==> src/rtl/mealy_seq_sched.sv <==
// Shared Mealy serial pattern detector: arbitrates NCH bit streams into one engine with per-channel history.
// Optional macro SEQ_SCHED_FIXED_PRIO_EN selects fixed-priority arbitration instead of round-robin.
module mealy_seq_sched #(
  parameter int NCH      = 4,
  parameter int PLEN_MAX = 8,
  parameter int CNT_W    = 8,
  localparam int LEN_W   = $clog2(PLEN_MAX) + 1,
  localparam int CH_W    = $clog2(NCH)
) (
  input  logic                clk,
  input  logic                rst,
  input  logic                cfg_wr,
  input  logic [PLEN_MAX-1:0] cfg_pattern,
  input  logic [LEN_W-1:0]    cfg_len,
  input  logic                cfg_overlap,
  output logic                cfg_busy,
  output logic                cfg_err,
  input  logic [NCH-1:0]      bit_valid,
  input  logic [NCH-1:0]      bit_in,
  output logic [NCH-1:0]      bit_ready,
  output logic                det_valid,
  output logic [CH_W-1:0]     det_ch,
  output logic [CNT_W-1:0]    match_cnt
);

  typedef enum logic {RUN, FLUSH} state_t;

  state_t              state_reg, state_next;
  logic [PLEN_MAX-1:0] pattern_reg;
  logic [LEN_W-1:0]    len_reg;
  logic                overlap_reg;
  logic                cfg_err_reg;
  logic                det_valid_reg;
  logic [CH_W-1:0]     det_ch_reg;
  logic [CNT_W-1:0]    match_cnt_reg;

  logic [PLEN_MAX-1:0] hist_all [NCH];
  logic [LEN_W-1:0]    fill_all [NCH];
  logic [CH_W-1:0]     scan_idx [NCH];

  logic                cfg_legal, cfg_accept, cfg_reject, arb_en;
  logic                gnt_any, fire, match;
  logic [CH_W-1:0]     gnt_idx;
  logic [PLEN_MAX-1:0] nh, len_mask;
  logic [LEN_W-1:0]    fill_sel, fill_inc;

  assign cfg_legal  = (cfg_len != '0) && (cfg_len <= LEN_W'(PLEN_MAX));
  assign cfg_accept = cfg_wr && cfg_legal && (state_reg == RUN);
  assign cfg_reject = cfg_wr && !cfg_legal && (state_reg == RUN);
  // Accepted config writes stall the arbiter so the pending bit survives the flush.
  assign arb_en     = !rst && (state_reg == RUN) && !cfg_accept;

`ifdef SEQ_SCHED_FIXED_PRIO_EN
  for (genvar gi = 0; gi < NCH; gi++) begin : g_scan
    assign scan_idx[gi] = CH_W'(gi);
  end
`else
  logic [CH_W-1:0] rr_reg;

  for (genvar gi = 0; gi < NCH; gi++) begin : g_scan
    assign scan_idx[gi] = CH_W'((int'(rr_reg) + gi) % NCH);
  end

  always_ff @(posedge clk) begin
    if (rst) begin
      rr_reg <= '0;
    end else if (fire) begin
      rr_reg <= (gnt_idx == CH_W'(NCH - 1)) ? '0 : gnt_idx + 1'b1;
    end
  end
`endif

  always_comb begin
    gnt_any = 1'b0;
    gnt_idx = '0;
    for (int k = 0; k < NCH; k++) begin
      if (!gnt_any && bit_valid[scan_idx[k]]) begin
        gnt_any = 1'b1;
        gnt_idx = scan_idx[k];
      end
    end
  end

  assign fire      = arb_en && gnt_any;
  assign bit_ready = fire ? (NCH'(1) << gnt_idx) : '0;

  // Match is evaluated only for the granted channel, against its own history.
  assign nh       = {hist_all[gnt_idx][PLEN_MAX-2:0], bit_in[gnt_idx]};
  assign fill_sel = fill_all[gnt_idx];
  assign fill_inc = (fill_sel == LEN_W'(PLEN_MAX)) ? fill_sel : fill_sel + 1'b1;
  assign len_mask = {PLEN_MAX{1'b1}} >> (LEN_W'(PLEN_MAX) - len_reg);
  assign match    = fire
                 && (({1'b0, fill_sel} + (LEN_W + 1)'(1)) >= {1'b0, len_reg})
                 && (((nh ^ pattern_reg) & len_mask) == '0);

  for (genvar gi = 0; gi < NCH; gi++) begin : g_ch
    logic [PLEN_MAX-1:0] hist_reg;
    logic [LEN_W-1:0]    fill_reg;

    always_ff @(posedge clk) begin
      if (rst || state_reg == FLUSH) begin
        hist_reg <= '0;
        fill_reg <= '0;
      end else if (fire && gnt_idx == CH_W'(gi)) begin
        if (match && !overlap_reg) begin
          hist_reg <= '0;
          fill_reg <= '0;
        end else begin
          hist_reg <= nh;
          fill_reg <= fill_inc;
        end
      end
    end

    assign hist_all[gi] = hist_reg;
    assign fill_all[gi] = fill_reg;
  end

  always_comb begin
    state_next = state_reg;
    case (state_reg)
      RUN:     if (cfg_accept) state_next = FLUSH;
      FLUSH:   state_next = RUN;
      default: state_next = RUN;
    endcase
  end

  always_ff @(posedge clk) begin
    if (rst) begin
      state_reg     <= RUN;
      pattern_reg   <= PLEN_MAX'(5'b11011);
      len_reg       <= LEN_W'(5);
      overlap_reg   <= 1'b1;
      cfg_err_reg   <= 1'b0;
      det_valid_reg <= 1'b0;
      det_ch_reg    <= '0;
      match_cnt_reg <= '0;
    end else begin
      state_reg     <= state_next;
      cfg_err_reg   <= cfg_reject;
      det_valid_reg <= match;
      if (match) det_ch_reg <= gnt_idx;
      if (cfg_accept) begin
        pattern_reg   <= cfg_pattern;
        len_reg       <= cfg_len;
        overlap_reg   <= cfg_overlap;
        match_cnt_reg <= '0;
      end else if (match && match_cnt_reg != {CNT_W{1'b1}}) begin
        match_cnt_reg <= match_cnt_reg + 1'b1;
      end
    end
  end

  assign cfg_busy  = !rst && (state_reg == FLUSH);
  assign cfg_err   = cfg_err_reg;
  assign det_valid = det_valid_reg;
  assign det_ch    = det_ch_reg;
  assign match_cnt = match_cnt_reg;

endmodule
==> config.mk <==
export PLATFORM = asap7
export DESIGN_NAME = mealy_seq_sched
export DESIGN_NICKNAME = d
export VERILOG_FILES = /design/src/rtl/mealy_seq_sched.sv
export SDC_FILE = /design/constraint.sdc
export NUM_CORES = 1
export LEC_CHECK = 0
export ABC_AREA = 1
export CORE_MARGIN = 1
export CORE_UTILIZATION = 35
export CORNER = TC
export CTS_BUF_LIST = BUFx4_ASAP7_75t_R BUFx8_ASAP7_75t_R
export DETAILED_ROUTE_END_ITERATION = 10
export DONT_BUFFER_PORTS = 1
export REMOVE_ABC_BUFFERS = 1
export SLEW_MARGIN = 10
export SYNTH_ARGS = -nofsm -noshare
export SYNTH_HDL_FRONTEND = slang
export SYNTH_SLANG_ARGS = --single-unit
==> constraint.sdc <==
# times in ps, capacitances in fF
create_clock -name clk -period 910 [get_ports clk]
set_input_delay 182 -clock clk [delete_from_list [all_inputs] [get_ports clk]]
set_output_delay 182 -clock clk [all_outputs]
set_load 1 [all_outputs]
Yosys cells after proc, flatten, opt, wreduce, memory -nomap -nowiden
Cells that the tools add are included.
{"block": "op_classes", "bitwise_logic": 4, "shift": 2, "eq_ne": 5, "add_sub_neg": 8, "reduce_logical": 32, "order_cmp": 8, "n_mux": 31}
{"cell": "logical AND 1 bit", "n": 20}
{"cell": "two-way mux 4 bit", "n": 5}
{"cell": "binary-select mux 8 bit (select 2 bit)", "n": 1}
{"cell": "less-than comparator 2 x 3 -> 1 bit (second input constant)", "n": 5}
{"cell": "two-way mux 7 bit", "n": 2}
{"cell": "binary-select mux 1 bit (select 2 bit)", "n": 5}
{"cell": "two-way mux 1 bit", "n": 10}
{"cell": "two-way mux 2 bit", "n": 5}
{"cell": "adder 8 x 1 -> 8 bit (second input constant)", "n": 1}
{"cell": "bitwise AND 8 bit", "n": 1}
{"cell": "binary-select mux 4 bit (select 2 bit)", "n": 1}
{"cell": "zero test 8 bit", "n": 1}
{"cell": "two-way mux 8 bit", "n": 1}
{"cell": "inequality test 8 bit (second input constant)", "n": 1}
{"cell": "right shift 8 x 4 -> 8 bit (first input constant)", "n": 1}
{"cell": "XOR 8 bit", "n": 1}
{"cell": "zero test 1 bit", "n": 7}
{"cell": "adder 4 x 1 -> 5 bit (second input constant)", "n": 1}
{"cell": ">= comparator 5 x 4 -> 1 bit", "n": 1}
{"cell": "adder 2 x 1 -> 2 bit (second input constant)", "n": 2}
{"cell": "adder 2 bit (second input constant)", "n": 2}
{"cell": "adder 4 x 1 -> 4 bit (second input constant)", "n": 1}
{"cell": "equality test 2 bit (second input constant)", "n": 2}
{"cell": "equality test 4 bit (second input constant)", "n": 1}
{"cell": "12 further kinds", "n": 12}
{"block": "word_totals", "elab_cells": 107, "input_bits": 24, "ff_bits": 76, "out_inout_bits": 17}

Logic depth before layout (Yosys ltp)
Gate-level depths: netlist of run 1.
{"block": "logic_depth", "word_depth": 22, "mapped_depth": 23, "depth_no_buf": 21}

Worst setup path before layout of run 1
No wires, ideal clock.
{"block": "synth_timing", "kind": "input port to output port", "startpoint": "input port bit_valid[0]", "endpoint": "output port bit_ready[3]", "stages": 13, "setup_slack_ps": 258.3, "arrival_ps": 469.7, "required_time_ps": 728.0, "path_buffers": 2, "path_cell_list": "INVx1 NOR2x2 NOR2x2 NAND2x1 NAND2x1 NAND2x1 NOR2x1 INVx1 OAI21x1 BUFx2 NAND2x1 NOR2x1 BUFx2"}
{"block": "synth_via", "elab_chain_cells": 14, "word_cells_on_any_way": 25, "cone_classes": "shift (1); mux (17); reduce/logical (7)"}
{"item": "start: declaration", "line_no": "18", "text": "input logic [NCH-1:0] bit_valid,"}
{"item": "binary-select mux 1 bit (select 2 bit)", "line_no": "77", "text": "if (!gnt_any && bit_valid[scan_idx[k]]) begin"}
{"item": "two-way mux 1 bit (not written as such)", "line_no": "77"}
{"item": "two-way mux 1 bit", "line_no": "77"}
{"item": "zero test 1 bit", "line_no": "77"}
{"item": "logical AND 1 bit", "line_no": "77"}
{"item": "two-way mux 1 bit", "line_no": "77"}
{"item": "zero test 1 bit", "line_no": "77"}
{"item": "logical AND 1 bit", "line_no": "77"}
{"item": "two-way mux 1 bit", "line_no": "77"}
{"item": "zero test 1 bit", "line_no": "77"}
{"item": "logical AND 1 bit", "line_no": "77"}
{"item": "two-way mux 2 bit / two-way mux 1 bit (equally long branches)", "line_no": "77"}
{"item": "<< shifter 1 x 2 -> 4 bit / logical AND 1 bit (equally long branches)", "line_no": "85, 84"}
{"item": "two-way mux 4 bit (*)", "line_no": "85", "text": "assign bit_ready = fire ? (NCH'(1) << gnt_idx) : '0;"}
{"item": "end: declaration", "line_no": "20", "text": "output logic [NCH-1:0] bit_ready,"}
Mark *: on every way between the ends. The rest lies on a longest branch, timed or not. The select of a mux whose other input is x is not followed.

Worst setup path in the final report of run 1
{"block": "layout_timing", "startpoint": "register rr_reg[0]", "endpoint": "output port bit_ready[2]"}
{"block": "layout_via", "elab_chain_cells": 14, "word_cells_on_any_way": 28, "cone_classes": "add/sub (3); shift (1); mux (17); reduce/logical (7)"}
{"item": "start: declaration", "line_no": "58", "text": "logic [CH_W-1:0] rr_reg;"}
{"item": "start signal: assignment", "line_no": "68", "text": "rr_reg <= (gnt_idx == CH_W'(NCH - 1)) ? '0 : gnt_idx + 1'b1;"}
{"item": "parallel branches: the longest is 13 deep, another holds adder 2 x 1 -> 2 bit"}
{"item": "two-way mux 4 bit (*)", "line_no": "85"}
Mark *: on every way between the ends. The select of a mux whose other input is x is not followed.

==> results of run 1 <==
[kinds of logic (layout without fill, tap and decap cells)]
kind of cell           count (synthesis)  after routing  share of synthesized area (%)
AO/OA/AOI/OAI                        228            228                          35.25
XOR/XNOR                              15             15                          3.349
buffers and inverters                119            109                          9.584
flip-flops                            72             72                          29.06
AND/OR/NAND/NOR                      172            172                          22.76
[worst paths after layout]
| check | start | end | slack [ps] |
|---|---|---|---|
| worst min-delay path | pattern_reg[3]$_SDFFE_PP1P_ | pattern_reg[3]$_SDFFE_PP1P_ | 56 |
| worst max-delay path | rr_reg[0]$_SDFFE_PP0P_ | bit_ready[2] | 140 |
| worst min register to register | pattern_reg[3]$_SDFFE_PP1P_ | pattern_reg[3]$_SDFFE_PP1P_ | 56 |
| worst max register to register | rr_reg[0]$_SDFFE_PP0P_ | g_ch[3].hist_reg[5]$_SDFFE_PP0P_ | 165 |
[power breakdown]
part	internal (mW)	leakage (nW)	switching, mW
logic	0.0759	41.3	0.165
clock network	0.0255	1.84	0.0346
registers	0.115	15.9	0.0121
total	0.216	59.0	0.212
[routing by layer]
metal | track usage [%] | wire, µm
M4 | 2.200 | 110
M5 | 2.559 | 53
M2 | 15.61 | 600
M6 | 0 | 0
M7 | 0 | 0
M3 | 14.40 | 751
[layout make-up]
class | instances | share of cell area, %
Clock buffer | 11 | 1.605
Multi-Input combinational cell | 415 | 59.53
Timing Repair Buffer | 8 | 1.018
Inverter | 85 | 5.070
Clock inverter | 5 | 0.5090
Sequential cell | 72 | 28.19
Tap cell | 104 | 4.072
[stage by stage]
stage	std cells	hold slack (ps)	util, %
6_report	700	56.31	37.07
5_1_grt	700	57.14	37.07
4_1_cts	700	56.17	37.07
3_5_place_dp	684	56.26	36.28
3_3_place_gp	684	53.65	36.28
2_1_floorplan	572	51.88	-
[placed cells by master, fill, tap and decap left out, types with 8 or more instances in the layout]
cell	n
AOI21x1	95
INVx1	82
NOR2x1	73
DFFHQNx1	72
OAI21x1	63
NAND2x1	53
AO21x1	49
XOR2x2	14
AND2x2	13
NAND3x1	10
BUFx4	10
AND3x1	8
[Yosys cell counts]
cell type,instances,area (µm²)
OR3x1,2,0.1750
NAND2x1,53,4.636
BUFx3,3,0.2624
INVx2,2,0.1166
AO32x1,5,0.5832
AOI211x1,3,0.5249
XOR2x2,14,2.245
NAND2x2,6,0.8748
AO21x1,49,4.287
AND2x2,13,1.137
OR2x2,2,0.1750
BUFx12f,1,0.2624
BUFx6f,6,0.8748
AOI21x1,95,11.08
NAND3x1,10,1.604
OA21x2,5,0.5103
OA211x2,1,0.1166
OAI21x1,63,7.348
NOR3x1,2,0.3208
INVx3,1,0.07290
INVx1,82,3.587
AOI22x1,7,1.021
NOR2x1,73,6.386
NOR2x2,3,0.4374
BUFx2,24,1.750
XNOR2x1,1,0.1750
DFFHQNx1,72,21.00
AND3x1,8,0.6998
[worst max-delay path, cell delays in order, from the launching register on]
cell and delay, ps:
DFFHQNx1 122, INVx3 44, NAND2x1 22, AOI21x1 31
NOR3x1 26, NAND2x2 88, OAI21x1 32, BUFx6f 39
NAND2x1 41, NOR2x1 19, BUFx3 39
==> impl_metrics.env, run 1 <==
export IMPL_chipWidth_um=16.37
export IMPL_ff_latch_area_um2=21.00
export IMPL_largest_register_ffs=28
export IMPL_syn_to_final_growth_pct=3.068
export IMPL_drtIter0Drc=87
export IMPL_cts_tree="built"
export IMPL_synthDistinctLibCells=28
export IMPL_place_area_um2=72.90
export IMPL_grt_total_usage_pct=7.138
export IMPL_slew_violations=0
export IMPL_outcome="finished clean"
export IMPL_yosys_register_bits=72
export IMPL_setup_ws_ps=139.9
export IMPL_setup_viol=0
export IMPL_grt_max_degree=46
export IMPL_port_buffers=0
export IMPL_synth_warnings=1
export IMPL_endpoint_kind="primary output"
export IMPL_start_util_pct=35.96
export IMPL_cap_violations=0
export IMPL_worstSetupStartpointType="flop"
export IMPL_cts_buffers=9
export IMPL_post_route_drc_count=0
export IMPL_path_class="flop to primary output"
export IMPL_ff2ff_path_depth=18
export IMPL_arrival_ps=588
export IMPL_n_fill_cell=966
export IMPL_rsz0062_at_grt="false"
export IMPL_dieArea_um2=267.9
export IMPL_postRouteAntennaNets=0
export IMPL_firstDrtPassIters=3
export IMPL_htreeDepth=3
export IMPL_finalWeightedCongestion=0.5578
export IMPL_vias=4947
export IMPL_post_route_period_util_pct=84.63
export IMPL_cts_setup_buffers=0
export IMPL_p_leak_nw=58.99
export IMPL_clk_path_buf_depth=2
export IMPL_finalHoldViolCount=0
export IMPL_via_per_inst=7.067
export IMPL_grt_overflow=0
export IMPL_fin_tns_setup_ps=0
export IMPL_min_path_type="flop to flop"
export IMPL_multiInputGateArea_um2=44.34
export IMPL_worstPathMaxFanout=38
export IMPL_avgSynthCellArea_um2=0.1192
export IMPL_total_power_mw=0.4279
export IMPL_final_area_um2=74.47
export IMPL_grt_pass1_vias=4600
export IMPL_powerDensity_nw_per_um2=5746
export IMPL_pre_cts_slack_ps=158.5
export IMPL_cts_hold_buf=0
export IMPL_peakVddDrop_uv=1265
export IMPL_syn_area_um2=72.26
export IMPL_place_hpwl_mm=1.142
export IMPL_core_um2=200.9
export IMPL_skew_ps=4.503
export IMPL_grt_pass1_wl_mm=2.388
export IMPL_required_ps=728
export IMPL_wire_per_inst_um=2.164
export IMPL_finalWirelength_mm=1.515
export IMPL_layout_drive_gt1_share_pct=11.91
export IMPL_max_slew_margin_rel_pct=43.13
export IMPL_diodes=0
export IMPL_die_h_um=16.37
export IMPL_cts_root_buf="BUFx4"
export IMPL_hold_depth=1
export IMPL_path_clk_slew_ps=24
export IMPL_ys_seq_area_share_pct=29.06
export IMPL_clock_fmax_mhz=1298
export IMPL_numClockSinks=72
export IMPL_synth_cells=606
export IMPL_worst_slew_pin_slew_ps=182.0
export IMPL_num_nets_final=615
export IMPL_cts_resized=0
export IMPL_fp_row_count=52
export IMPL_period_needed_ps=770.1
export IMPL_clock_latency_ps=65
export IMPL_io_pins=41
No activity file was read; power rests on OpenSTA's default activity.
==> inputs of run 2 (changes only) <==
- clock period: 910 -> 620 ps (I/O delays scaled with it)
==> impl_metrics.env, run 2 (synthesis results as in run 1) <==
export IMPL_outcome="finished clean"
export IMPL_drtIter0Drc=59
export IMPL_min_path_type="input port to flop"
export IMPL_diodes=0
export IMPL_setup_ws_ps=25.23
export IMPL_cts_hold_buf=0
export IMPL_path_clk_slew_ps=23
export IMPL_cap_violations=0
export IMPL_n_fill_cell=974
export IMPL_crit_family="simple AND/OR/NAND/NOR gates"
export IMPL_powerDensity_nw_per_um2=8448
export IMPL_io_pins=41
export IMPL_largest_register_ffs=28
export IMPL_core_um2=200.9
export IMPL_place_hpwl_mm=1.112
export IMPL_intPower_mw=0.3277
export IMPL_skew_ps=4.169
export IMPL_total_power_mw=0.6365
export IMPL_clk_path_buf_depth=2
export IMPL_start_util_pct=35.96
export IMPL_place_area_um2=73.86
export IMPL_final_cell_mix="95 x AOI21x1, 82 x INVx1, 73 x NOR2x1"
export IMPL_cts_resized=0
export IMPL_slew_violations=0
export IMPL_required_ps=670
export IMPL_firstDrtPassIters=3
export IMPL_clock_latency_ps=64
export IMPL_setup_viol=0
export IMPL_arrival_ps=645
export IMPL_clock_fmax_mhz=1681
export IMPL_endpoint_kind="flop"
export IMPL_grt_overflow=0
export IMPL_fp_row_count=52
export IMPL_finalHoldViolCount=0
export IMPL_p_leak_nw=60.58
export IMPL_rsz0062_at_grt="false"
export IMPL_finalWeightedCongestion=0.5525
export IMPL_combPwrFrac_pct=57.6
export IMPL_grt_pass1_wl_mm=2.330
export IMPL_peakVddDrop_uv=1888
export IMPL_max_slew_margin_rel_pct=53.65
export IMPL_worst_slew_pin_slew_ps=148.3
export IMPL_sw_frac_of_total_pct=48.51
export IMPL_post_route_period_util_pct=95.93
export IMPL_worstPathMaxFanout=20
export IMPL_die_h_um=16.37
export IMPL_grt_pass1_vias=4617
export IMPL_layout_drive_gt1_share_pct=12.65
export IMPL_dieArea_um2=267.9
export IMPL_period_needed_ps=594.8
export IMPL_finalWirelength_mm=1.468
export IMPL_grt_total_usage_pct=6.933
export IMPL_p_sw_mw=0.3088
export IMPL_htreeDepth=3
export IMPL_vias=4907
export IMPL_numClockSinks=72
export IMPL_cts_buffers=9
export IMPL_seqPwrFrac_pct=28.9
export IMPL_via_per_inst=6.960
export IMPL_syn_to_final_growth_pct=4.278
export IMPL_crit_buf_inv=4
export IMPL_critPathSlowestCell="NAND2x2"
export IMPL_final_area_um2=75.35
export IMPL_power_share_clock_pct=13.5
export IMPL_post_route_drc_count=0
export IMPL_path_class="flop to flop"
export IMPL_postRouteAntennaNets=0
export IMPL_chipWidth_um=16.37
export IMPL_wire_per_inst_um=2.082
export IMPL_cts_tree="built"
export IMPL_path_cells="BUFx6f > INVx3 > NOR2x1 > NOR2x1 > NOR2x1 > NOR2x1 > NAND2x1 > NAND2x2 > BUFx6f > AOI21x1 > OAI21x1 > NAND2x1 > NOR2x1 > OAI21x1 > NAND3x1 > INVx1 > NAND2x1 > AOI21x1 > NAND2x2 > OAI21x1 > AOI21x1"
export IMPL_cts_setup_buffers=0
export IMPL_layout_commonest_cell="AOI21x1"
export IMPL_pre_cts_slack_ps=2.835
export IMPL_cts_root_buf="BUFx4"
export IMPL_max_stage_delay_ps=57
export IMPL_num_nets_final=622
export IMPL_worstSetupStartpointType="flop"
export IMPL_cp_common_cell="NOR2x1"
export IMPL_grt_max_degree=45
export IMPL_port_buffers=0
[run 2: cell count changes in the layout (fill, tap and decap cells not counted)]
cell	delta
INVx4	-2
INVx3	+1
BUFx6f	+6
BUFx3	+1
BUFx4	-1
BUFx8	+1
INVx2	-1
[run 2: worst register-to-register path, stage by stage, from the launching register on]
cell and delay [ps]:
DFFHQNx1 54, BUFx6f 30, INVx3 24, NOR2x1 23
NOR2x1 21, NOR2x1 20, NOR2x1 17, NAND2x1 17
NAND2x2 58, BUFx6f 48, AOI21x1 13, OAI21x1 22
NAND2x1 19, NOR2x1 14, OAI21x1 12, NAND3x1 22
INVx1 14, NAND2x1 15, AOI21x1 18, NAND2x2 55
OAI21x1 42, AOI21x1 22
[run 2: final timing paths]
path,startpoint,endpoint,slack [ps],cells past startpoint
max,rr_reg[0]$_SDFFE_PP0P_,g_ch[2].hist_reg[0]$_SDFFE_PP0P_,25,21
min,rst,det_ch[1]$_SDFFE_PP0P_,51,1
max reg2reg,rr_reg[0]$_SDFFE_PP0P_,g_ch[2].hist_reg[0]$_SDFFE_PP0P_,25,21
min reg2reg,pattern_reg[3]$_SDFFE_PP1P_,pattern_reg[3]$_SDFFE_PP1P_,54,1
[run 2: layout make-up]
type | instances | area, µm² | share of cell area (%)
flip-flops and latches | 72 | 21.00 | 27.86
clock buffers | 11 | 1.268 | 1.683
inverters | 85 | 3.776 | 5.012
well taps | 104 | 3.033 | 4.025
clock inverters | 3 | 0.2187 | 0.2902
multi-input cells | 415 | 44.34 | 58.84
repair buffers | 15 | 1.720 | 2.283
[run 2: power by group through the flow]
stage               clock network, mW  registers, mW  logic, mW
floorplan                           0          0.190      0.312
global placement                    0          0.190      0.365
detailed placement                  0          0.190      0.368
CTS                            0.0874          0.184      0.369
global route                   0.0931          0.185      0.384
finish                         0.0862          0.184      0.366
[run 2: per-layer routing]
| layer | vias up | GRT usage [%] | wire, µm |
|---|---|---|---|
| M7 | - | 0 | 0 |
| M3 | 191 | 13.98 | 725 |
| M1 | 1953 | - | - |
| M4 | 42 | 1.904 | 99 |
| M6 | 0 | 0 | 0 |
| M2 | 2721 | 15.56 | 601 |
| M5 | 0 | 2.252 | 42 |
[run 2: per-stage QoR]
stage	utilization [%]	hold WS [ps]	TNS (ps)	instances
global route	37.50	44.81	0	705
finish	37.50	50.70	0	705
global placement	36.76	53.88	0	691
floorplan	-	51.88	-9262	572
detailed placement	36.76	53.63	0	691
CTS	37.50	48.28	0	705
